<file path="src/rtl/regfile_wb_arbiter.sv">
// Write-port arbiter sharing the regfile write port between the WB stage and the MDU.
// Build option REGFILE_ARB_STARVE_GUARD_EN adds the MDU starvation guard (counter + FORCE_MD).
module regfile_wb_arbiter #(
  parameter int DW         = 32,
  parameter int AW         = 5,
  parameter int STARVE_MAX = 4
) (
  input  logic          clk,
  input  logic          rst,
  input  logic          wb_valid,
  input  logic [AW-1:0] wb_rd,
  input  logic [DW-1:0] wb_data,
  output logic          wb_ready,
  input  logic          md_valid,
  input  logic [AW-1:0] md_rd,
  input  logic [DW-1:0] md_data,
  output logic          md_ready,
  output logic          regwrite,
  output logic [AW-1:0] rd,
  output logic [DW-1:0] write_data,
  output logic          grant_md
);

  if (STARVE_MAX < 1 || STARVE_MAX > 15) begin : g_bad_starve_max
    $error("regfile_wb_arbiter: STARVE_MAX must be in 1..15");
  end

  logic          wb_xfer;
  logic          md_xfer;
  logic          regwrite_q, regwrite_d;
  logic [AW-1:0] rd_q, rd_d;
  logic [DW-1:0] write_data_q, write_data_d;
  logic          grant_md_q, grant_md_d;

  assign wb_xfer = wb_valid && wb_ready;
  assign md_xfer = md_valid && md_ready;

`ifdef REGFILE_ARB_STARVE_GUARD_EN
  localparam logic [0:0] ST_NORMAL   = 1'b0;
  localparam logic [0:0] ST_FORCE_MD = 1'b1;
  localparam logic [3:0] STARVE_LIMIT = 4'(STARVE_MAX);

  logic [0:0] state_q, state_d;
  logic [3:0] starve_q, starve_d;
  logic       md_denied;

  always_comb begin
    wb_ready = 1'b0;
    md_ready = 1'b0;
    if (!rst) begin
      if (state_q == ST_FORCE_MD) begin
        md_ready = 1'b1;
      end else begin
        wb_ready = 1'b1;
        md_ready = !wb_valid;
      end
    end
  end

  assign md_denied = md_valid && !md_ready;

  // Counter only grows while the MDU is actually waiting; any transfer or idle cycle restarts it.
  always_comb begin
    state_d  = state_q;
    starve_d = md_denied ? starve_q + 4'd1 : 4'd0;
    case (state_q)
      ST_NORMAL: begin
        if (md_denied && (starve_q + 4'd1 == STARVE_LIMIT)) begin
          state_d = ST_FORCE_MD;
        end
      end
      ST_FORCE_MD: begin
        if (md_xfer || !md_valid) begin
          state_d = ST_NORMAL;
        end
      end
      default: state_d = ST_NORMAL;
    endcase
  end

  always_ff @(posedge clk or posedge rst) begin
    if (rst) begin
      state_q  <= ST_NORMAL;
      starve_q <= 4'd0;
    end else begin
      state_q  <= state_d;
      starve_q <= starve_d;
    end
  end
`else
  always_comb begin
    wb_ready = !rst;
    md_ready = !rst && !wb_valid;
  end
`endif

  // r0 writes are accepted and still update rd/write_data, but never raise regwrite.
  always_comb begin
    regwrite_d   = 1'b0;
    rd_d         = rd_q;
    write_data_d = write_data_q;
    grant_md_d   = grant_md_q;
    if (wb_xfer) begin
      regwrite_d   = (wb_rd != '0);
      rd_d         = wb_rd;
      write_data_d = wb_data;
      grant_md_d   = 1'b0;
    end else if (md_xfer) begin
      regwrite_d   = (md_rd != '0);
      rd_d         = md_rd;
      write_data_d = md_data;
      grant_md_d   = 1'b1;
    end
  end

  always_ff @(posedge clk or posedge rst) begin
    if (rst) begin
      regwrite_q   <= 1'b0;
      rd_q         <= '0;
      write_data_q <= '0;
      grant_md_q   <= 1'b0;
    end else begin
      regwrite_q   <= regwrite_d;
      rd_q         <= rd_d;
      write_data_q <= write_data_d;
      grant_md_q   <= grant_md_d;
    end
  end

  assign regwrite   = regwrite_q;
  assign rd         = rd_q;
  assign write_data = write_data_q;
  assign grant_md   = grant_md_q;

endmodule

</file>
<file path="config.mk">
export PLATFORM = asap7
export DESIGN_NAME = regfile_wb_arbiter
export DESIGN_NICKNAME = d
export VERILOG_FILES = /design/src/rtl/regfile_wb_arbiter.sv
export SDC_FILE = /design/constraint.sdc
export NUM_CORES = 1
export LEC_CHECK = 0
export ABC_AREA = 1
export BUFFER_PORTS_ARGS = -buffer_cell BUFx2_ASAP7_75t_R
export CORE_AREA = 1 1 8.6 16.3
export CORNER = BC
export CTS_CLUSTER_DIAMETER = 50
export DETAILED_ROUTE_END_ITERATION = 10
export DIE_AREA = 0 0 9.6 17.3
export PLACE_DENSITY = 0.66
export SYNTH_ARGS = -nofsm -noshare
export SYNTH_HDL_FRONTEND = slang
export SYNTH_SLANG_ARGS = --single-unit
</file>
<file path="constraint.sdc">
# times in ps, capacitances in fF
create_clock -name clk -period 180 [get_ports clk]
set_clock_uncertainty 15 [all_clocks]
set_input_delay 36 -clock clk [delete_from_list [all_inputs] [get_ports clk]]
set_output_delay 36 -clock clk [all_outputs]
set_load 1 [all_outputs]
</file>
==> run metrics, run 1 <==
reg2reg start=write_data[0]; Die ar.=166 sq um; CP max stage cell=BUFx6f; Final min period=166 ps; H-tree depth=2; Syn Area/Cell=0.128 sq um; Min-Delay Path Class=in2reg; outcome=complete, no violations; Synth area leaders=DFFASRHQNx1 38%, OAI21x1 22%, AOI21x1 11%; layout cell share with drive strength beyond 1=41.8%; Mapped Cells=305; Slew headroom=82.8%; synthesized area=39.0 sq um; drt pass-1 iters=2; Hold Path Sink=write_data[23]; post-synth top area share=37.9%; total negative slack=0 ps; Non-Filler Instances=643; Top Ports=119; Final HPWL DP=659 microns; worst setup path startpoint=rst; maximum vdd drop=3.75 mV; hold depth=5; XOR/XNOR share of the synthesized area=0%; Clock transition at path regs=16 ps; grt total ovfl=0; DR vias/cell=4.95; crit end category=output pin; initial DRC count=18; GRT Overall Usage=6.56%; Final WS setup=13.7 ps; vias post-DR=3186; Ys Warns=1; Root Buffer=BUFx4; critical path launch point type=input port; reg2reg path depth=3; post-synthesis register bit count=39; async set-reset flop share out of synthesis=100%; leading area contributor after synthesis=DFFASRHQNx1; Die Ht=17.3 microns; critical path buffer and inverter count=3; Die W=9.60 microns; core footprint=114 sq um; list of most frequent post-synthesis cells=79 x INVx1, 75 x OAI21x1, 39 x DFFASRHQNx1; period utilization=92.4%; RSZ-0062 raised after global routing=false; Cells after DPL=568; endpoints failing setup=0; CTS tree=built; PortBufs=118; Reg power frac=36.6%; CP arrival=115 ps; LEAKAGE=26.4 nW; maxcap violations=0; initial cell density of the core=34.1%; largest family of logic cells by synthesized area=compound AO/OA/AOI/OAI gates; clock share of power=22.9%; Num CTS Buffers=5; pwr/cell area=16500 nW/um^2; diodes inserted=0; top-count cell post-synth=INVx1; pin count of the biggest net entering global routing=38; final WL=834 microns; worst-case clock buffer depth=2; simple-gate area share of the yosys netlist=12.7%; number of library cell types mapped by synthesis=17; Wirelength per Cell=1.30 microns; Final Total Pwr=0.964 mW; vias in the first global route=3222; dpl ws=4.91 ps; placed cell area=52.8 sq um; fin nets=608; post-route cell area=58.5 sq um; most frequent CP cell=BUFx2; hold path start=md_data[23]; Area growth syn-to-layout=50.3%; switching share of power=33.9%; Comb pwr share=40.5%; Psw=0.327 mW; CP top delay family=buffers and inverters; Adder-Cell Fraction of Synth Area=0%; DRC viols=0; CP required=129 ps; Compound-Gate Fraction of Synth Area=34.1%; CP Cell Sequence=BUFx2 -> BUFx6f -> NOR2x1 -> BUFx2; endpoints failing hold=0; clk sinks=39; # rows=56; CP Max Fanout=13; Pint=0.637 mW; CP Class=in2out; fmax=6010 MHz; global-route wire length before repair=1410 microns; Worst-Skew Late Latency=41 ps; worst reg2reg setup slack=78 ps; Final Max Slew Viols=0; ys flop type=DFFASRHQNx1; ANT nets after route=0; worst-margin pin slew=55.0 ps; GPL Wtd Cong=0.547; sequential share of the synthesized area=37.9%; max incr delay on CP=23 ps; reg-to-reg critical path endpoint=write_data[0]
[metal layers]
metal,wire (microns),global-route usage (%)
M4,122,4.36
M5,41,2.57
M7,0,0
M6,0,0
M2,280,12.8
M3,390,12.7
[final cells by class]
cell class | instances | area [sq um]
Clock buffer | 8 | 0.889
Fill cell | 644 | 55.8
Inverter | 81 | 3.86
Multi-Input combinational cell | 163 | 18.2
Sequential cell | 39 | 14.8
Tap cell | 112 | 3.27
Tie cell | 39 | 1.71
Timing Repair Buffer | 201 | 15.8
[power groups by stage]
| stage | registers (mW) | logic (mW) | clock network (mW) |
|---|---|---|---|
| global placement | 0.360 | 0.353 | 0 |
| floorplan | 0.359 | 0.239 | 0 |
| CTS | 0.353 | 0.395 | 0.227 |
| detailed placement | 0.360 | 0.356 | 0 |
| global route | 0.354 | 0.414 | 0.234 |
| finish | 0.353 | 0.391 | 0.221 |
[timing repair]
action	in CTS	in global routing
resized for setup	0	0
hold buffers	67	0
hold endpoints to repair	37	0
setup endpoints to repair	0	0
setup buffers	0	0
[cells in the final DEF, fill, tap and decap left out]
cell         netlist  final
BUFx12             0      1
BUFx2              7    187
TIEHIx1            1     39
BUFx24             0      1
AO21x1             1      1
OAI21x1           75     75
OR2x2              1      1
NAND2x1            6      6
BUFx3              6      5
NOR2x1            31     31
INVx1             79     79
BUFx6f             6     10
INVx4              2      1
DFFASRHQNx1       39     39
BUFx4              0      5
AOI21x1           38     38
NOR3x1             1      1
CKINVDCx8          0      1
NOR2x2            10     10
[worst reg2reg max path, delay by kind of cell (launching register included)]
family                 cells  stage delay (ps)
and+or+nand+nor            1               11
buffers and inverters      1               14
AOI/OAI and AO/OA          1               10
DFF                        1               40
[how the worst max path moves through the flow]
| stage | endpoint | slack, ps | cells after the start |
|---|---|---|---|
| 4_1_cts | write_data[0] | 14 | 2 |
| 6_report | md_ready | 14 | 4 |
| 3_5_place_dp | rd[0] | 5 | 6 |
| 2_1_floorplan | write_data[22] | 2 | 7 |
| 3_3_place_gp | rd[0] | 6 | 6 |
| 5_1_grt | rd[3] | 10 | 2 |
[kinds of logic after synthesis]
family | Yosys count
AO/OA/AOI/OAI | 114
buffers and inverters | 102
AND/OR/NAND/NOR | 49
flip-flops | 39
other | 1
[through the flow]
| stage | hold WS (ps) | utilization (%) |
|---|---|---|
| floorplan | 22.1 | - |
| global placement | 32.5 | 46.2 |
| detailed placement | 32.6 | 46.2 |
| CTS | 0.112 | 51.2 |
| global route | 1.24 | 51.2 |
| finish | 1.09 | 51.2 |
[sequential cells by signal, summed over array words and instances, names as in the netlist]
| signal | count |
|---|---|
| write_data | 32 |
| rd | 5 |
| grant_md | 1 |
| regwrite | 1 |
Note: power is estimated with default switching activity, not from simulation.
==> run 2: changes to the inputs <==
--- a/config.mk
+++ b/config.mk
@@ -7,12 +7,13 @@
 export LEC_CHECK = 0
 export ABC_AREA = 1
 export BUFFER_PORTS_ARGS = -buffer_cell BUFx2_ASAP7_75t_R
+export CAP_MARGIN = 0
 export CORE_AREA = 1 1 8.6 16.3
 export CORNER = BC
 export CTS_CLUSTER_DIAMETER = 50
 export DETAILED_ROUTE_END_ITERATION = 10
 export DIE_AREA = 0 0 9.6 17.3
-export PLACE_DENSITY = 0.66
+export PLACE_DENSITY = 0.62
 export SYNTH_ARGS = -nofsm -noshare
 export SYNTH_HDL_FRONTEND = slang
 export SYNTH_SLANG_ARGS = --single-unit
==> constraint.sdc (replaced) <==
# times in ps, capacitances in fF
create_clock -name clk -period 190 [get_ports clk]
set_clock_uncertainty 15 [all_clocks]
set_input_delay 38 -clock clk [delete_from_list [all_inputs] [get_ports clk]]
set_output_delay 38 -clock clk [all_outputs]
set_load 1 [all_outputs]
==> run 2 against run 1 <==
Net effect:
- flip-flop and latch count unchanged
- global-route usage decreased by 0.11 points
- non-clock buffer count decreased by 15
- sequential power decreased by 5%
- die area unchanged
- cell count decreased by 2.3%
- largest power group unchanged
- highest routed layer unchanged
==> run metrics, run 2 (synthesis results as in run 1) <==
LEAKAGE=25.7 nW; GPL Wtd Cong=0.514; diodes inserted=0; commonest cells after routing, fill and taps aside=176 x BUFx2, 79 x INVx1, 75 x OAI21x1; endpoints failing hold=0; final WL=838 microns; CP arrival=132 ps; max FFs per register=32; maximum vdd drop=4.89 mV; Reg power frac=36.2%; Fill cells=672; global-route wire length before repair=1390 microns; fin nets=593; vias in the first global route=3097; GRT Overall Usage=6.45%; Final HPWL DP=655 microns; # rows=56; ANT nets after route=0; Area growth syn-to-layout=46.9%; initial DRC count=30; CTS tree=built; Worst-Skew Late Latency=41 ps; layout cell share with drive strength beyond 1=40.1%; grt total ovfl=0; core footprint=114 sq um; Wirelength per Cell=1.33 microns; Num CTS Buffers=5; Clock transition at path regs=18 ps; clock share of power=24.9%; Die Ht=17.3 microns; most frequent CP cell=BUFx2; Post-CTS Setup Bufs=0; H-tree depth=2; placed cell area=52.0 sq um; CP Max Fanout=13; Top Ports=119; CP Class=in2out; DRC viols=0; Final min period=185 ps; initial cell density of the core=34.1%; maxcap violations=0; CP required=137 ps; fmax=5400 MHz; CP max stage cell=BUFx3; CP Cell Sequence=BUFx2 -> BUFx2 -> BUFx3 -> NOR2x1 -> BUFx2; period utilization=97.5%; endpoints failing setup=0; Die W=9.60 microns; RSZ-0062 raised after global routing=false; Pint=0.608 mW; most common cell after layout, fill and taps aside=BUFx2; Die ar.=166 sq um; total negative slack=0 ps; pin count of the biggest net entering global routing=39; drt pass-1 iters=3; vias post-DR=3100; crit end category=output pin; Psw=0.314 mW; critical path launch point type=input port; switching share of power=34.1%; max incr delay on CP=28 ps; worst-margin pin slew=83.4 ps; Slew headroom=73.9%; clk sinks=39; pwr/cell area=16100 nW/um^2; worst-case clock buffer depth=2; Comb pwr share=38.9%; DR vias/cell=4.94; outcome=complete, no violations; Root Buffer=BUFx4; Final Max Slew Viols=0; Min-Delay Path Class=in2reg; PortBufs=118; post-route cell area=57.2 sq um
[run 2: cell types whose count changed in the layout (fill, tap and decap cells not counted), sizes merged]
cell     change
BUF         -16
CKINVDC      -1
INV          +2
[run 2: worst paths after layout]
| path | from | end | slack (ps) | depth (start not counted) |
|---|---|---|---|---|
| worst max-delay path | rst | md_ready | 5 | 5 |
| max in group asynchronous | rst | write_data[6] | 123 | 4 |
| min in group asynchronous | rst | rd[4] | 11 | 4 |
| worst max register to register | write_data[3] | write_data[3] | 88 | 3 |
| worst min register to register | rd[2] | rd[2] | 33 | 3 |
| worst min-delay path | md_data[4] | write_data[4] | 1 | 5 |
[run 2: cell type report]
cell class	count	area (sq um)	share of cell area, %
Sequential cell	39	14.8	25.8
Multi-Input combinational cell	163	18.2	31.8
Tap cell	112	3.27	5.71
Clock inverter	1	0.0729	0.127
Timing Repair Buffer	186	14.6	25.6
Inverter	81	3.65	6.37
Clock buffer	7	0.919	1.60
Tie cell	39	1.71	2.98
[run 2: through the flow]
step / utilization (%) / instances / power [mW] / setup slack (ps) / hold WS, ps
after floorplan: - / 343 / 0.566 / 4.85 / 24.1
after global placement: 45.5 / 562 / 0.672 / 14.9 / 32.4
after detailed placement: 45.5 / 562 / 0.673 / 13.0 / 32.4
after CTS: 50.0 / 627 / 0.934 / 5.28 / 0.194
after global routing: 50.1 / 628 / 0.961 / 1.07 / 0.183
final: 50.1 / 628 / 0.922 / 4.83 / 1.27
[run 2: worst max-delay path: cells and delay by family]
| family | cells | cell delay (ps) |
|---|---|---|
| buffers and inverters | 4 | 75 |
| AND/OR/NAND/NOR | 1 | 14 |
[run 2: what timing repair did]
item,CTS,global route
resized for setup,0,0
hold endpoints to repair,54,1
hold buffers,57,1
[run 2: metal layers]
layer | vias up | wire length, microns | global-route usage [%]
M7 | - | 0 | 0
M3 | 166 | 371 | 11.9
M5 | 0 | 31 | 1.98
M4 | 37 | 112 | 3.78
M1 | 1307 | - | -
M6 | 0 | 0 | 0
M2 | 1590 | 323 | 14.3
[run 2: power by group through the flow]
stage / clock network, mW / logic [mW] / registers, mW
after floorplan: 0 / 0.226 / 0.340
after global placement: 0 / 0.331 / 0.341
after detailed placement: 0 / 0.332 / 0.341
after CTS: 0.238 / 0.362 / 0.334
after global routing: 0.245 / 0.380 / 0.335
final: 0.230 / 0.359 / 0.334
==> run 3: changes to the inputs <==
--- a/config.mk
+++ b/config.mk
@@ -7,7 +7,7 @@
 export LEC_CHECK = 0
 export ABC_AREA = 1
 export BUFFER_PORTS_ARGS = -buffer_cell BUFx2_ASAP7_75t_R
-export CAP_MARGIN = 0
+export CAP_MARGIN = 5
 export CORE_AREA = 1 1 8.6 16.3
 export CORNER = BC
 export CTS_CLUSTER_DIAMETER = 50
==> constraint.sdc (replaced) <==
# times in ps, capacitances in fF
create_clock -name clk -period 190 [get_ports clk]
set_clock_uncertainty 15 [all_clocks]
set_input_delay 28.5 -clock clk [delete_from_list [all_inputs] [get_ports clk]]
set_output_delay 28.5 -clock clk [all_outputs]
set_load 1 [all_outputs]
==> run 3 against run 2 <==
Net effect:
- wire length is 6.8% higher
- cell count is 9.6% higher
- utilization is 3.3 points higher
- via count is 10% higher
- hold slack better by 0.51 ps
- register-to-register slack worse by 2 ps
- total power is 3.0% higher
- cell area is 6.5% higher
- sequential share of layout area is 1.6 points lower
- sequential power hardly changed
- first-iteration DRC count is 10% lower
==> run metrics, run 3 (synthesis results as in run 1) <==
Final Max Slew Viols=0; Psw=0.324 mW; Slew headroom=76.6%; final hold slack=1.78 ps; LEAKAGE=27.6 nW; ANT nets after route=0; initial cell density of the core=34.1%; grt total ovfl=0; drt pass-1 iters=3; max FFs per register=32; crit end category=output pin; CTS tree=built; routed length on M2=313 microns; DR vias/cell=4.98; Num CTS Buffers=5; Root Buffer=BUFx4; diodes inserted=0; most common cell after layout, fill and taps aside=BUFx2; vias post-DR=3425; pin count of the biggest net entering global routing=42; worst-margin pin slew=75.0 ps; clock share of power=24.3%; Post-CTS Setup Bufs=0; CP max stage cell=BUFx3; most frequent CP cell=BUFx2; # rows=56; PortBufs=118; endpoints failing hold=0; fmax=5880 MHz; worst setup path startpoint=rst; worst reg2reg setup slack=86 ps; pwr/cell area=15600 nW/um^2; critical path launch point type=input port; vias in the first global route=3498; CP top delay family=buffers and inverters; final WL=895 microns; commonest cells after routing, fill and taps aside=232 x BUFx2, 79 x INVx1, 75 x OAI21x1; WL M4=125 microns; maxcap violations=0; Min-Delay Path Class=in2reg; total negative slack=0 ps; Die ar.=166 sq um; CP arrival=126 ps; core footprint=114 sq um; Worst-Skew Late Latency=42 ps; period utilization=89.5%; fin nets=653; Top Ports=119; worst-case clock buffer depth=2; CP required=147 ps; GPL Wtd Cong=0.532; CP Cell Sequence=BUFx2 -> BUFx2 -> BUFx3 -> NOR2x1 -> BUFx2; Die Ht=17.3 microns; Comb pwr share=40.5%; Final HPWL DP=664 microns; maximum vdd drop=4.72 mV; DRC viols=0; Pint=0.625 mW; Reg power frac=35.1%; GRT Overall Usage=6.93%; Post-CTS Hold Fix Bufs=114; Area growth syn-to-layout=56.5%; layout cell share with drive strength beyond 1=46.4%; max incr delay on CP=29 ps; endpoints failing setup=0; Final min period=170 ps; Final Total Pwr=0.950 mW; switching share of power=34.1%; critical path buffer and inverter count=4; post_cts resized=0; M3 wire len=420 microns; hold path start=md_data[14]; Wirelength per Cell=1.30 microns; CP Max Fanout=14; initial DRC count=27; Clock transition at path regs=18 ps; H-tree depth=2; reg2reg start=write_data[26]; RSZ-0062 raised after global routing=false; clk sinks=39; Die W=9.60 microns; CP Class=in2out; global-route wire length before repair=1510 microns; outcome=complete, no violations
==> run 3: changes by cell type in the layout (fill, tap and decap cells not counted) <==
cell and change:
BUFx2 +56, BUFx3 +6, BUFx24 -2, INVx4 +1, INVx5 -1
==> run 3: cell type report <==
type / instances / area [sq um]
Multi-Input combinational cell: 163 / 18.2
Clock inverter: 1 / 0.0729
Clock buffer: 7 / 0.919
Fill cell: 641 / 53.3
Timing Repair Buffer: 246 / 18.4
Tap cell: 112 / 3.27
Sequential cell: 39 / 14.8
Tie cell: 39 / 1.71
Inverter: 81 / 3.63
==> run 3: routing by layer <==
| layer | GRT usage, % | vias to the layer above | part of all wire (%) |
|---|---|---|---|
| M7 | 0 | - | 0 |
| M6 | 0 | 0 | 0 |
| M5 | 2.27 | 0 | 4.0 |
| M4 | 3.70 | 41 | 14 |
| M3 | 13.6 | 177 | 47 |
| M2 | 14.5 | 1780 | 35 |
| M1 | - | 1427 | - |
==> run 3: stage by stage <==
step | area [sq um] | setup slack [ps] | instances | utilization (%)
detailed placement | 51.7 | 24.7 | 566 | 45.2
global placement | 51.7 | 25.5 | 566 | 45.2
finish | 61.0 | 20.0 | 688 | 53.3
floorplan | 40.6 | 9.47 | 343 | -
global route | 61.0 | 17.4 | 688 | 53.3
CTS | 61.0 | 20.8 | 688 | 53.3
==> run 3: worst paths after layout <==
path,endpoint,depth (start not counted)
max in group asynchronous,write_data[28],4
setup / recovery,md_ready,5
min in group asynchronous,write_data[18],4
hold reg to reg,rd[4],3
setup reg to reg,write_data[26],3
hold / removal,write_data[14],6
==> run 3: power groups by stage <==
stage                     sequential [mW]  clock, mW  combinational [mW]
after floorplan                     0.340          0               0.226
after global placement              0.341          0               0.327
after detailed placement            0.341          0               0.327
after CTS                           0.334      0.236               0.387
after global routing                0.335      0.243               0.407
final                               0.334      0.231               0.385
==> run 3: tightest hold or removal path, delay by kind of cell <==
family / cells / cell delay (ps)
AO/OA/AOI/OAI: 3 / 16
buffers and inverters: 3 / 28
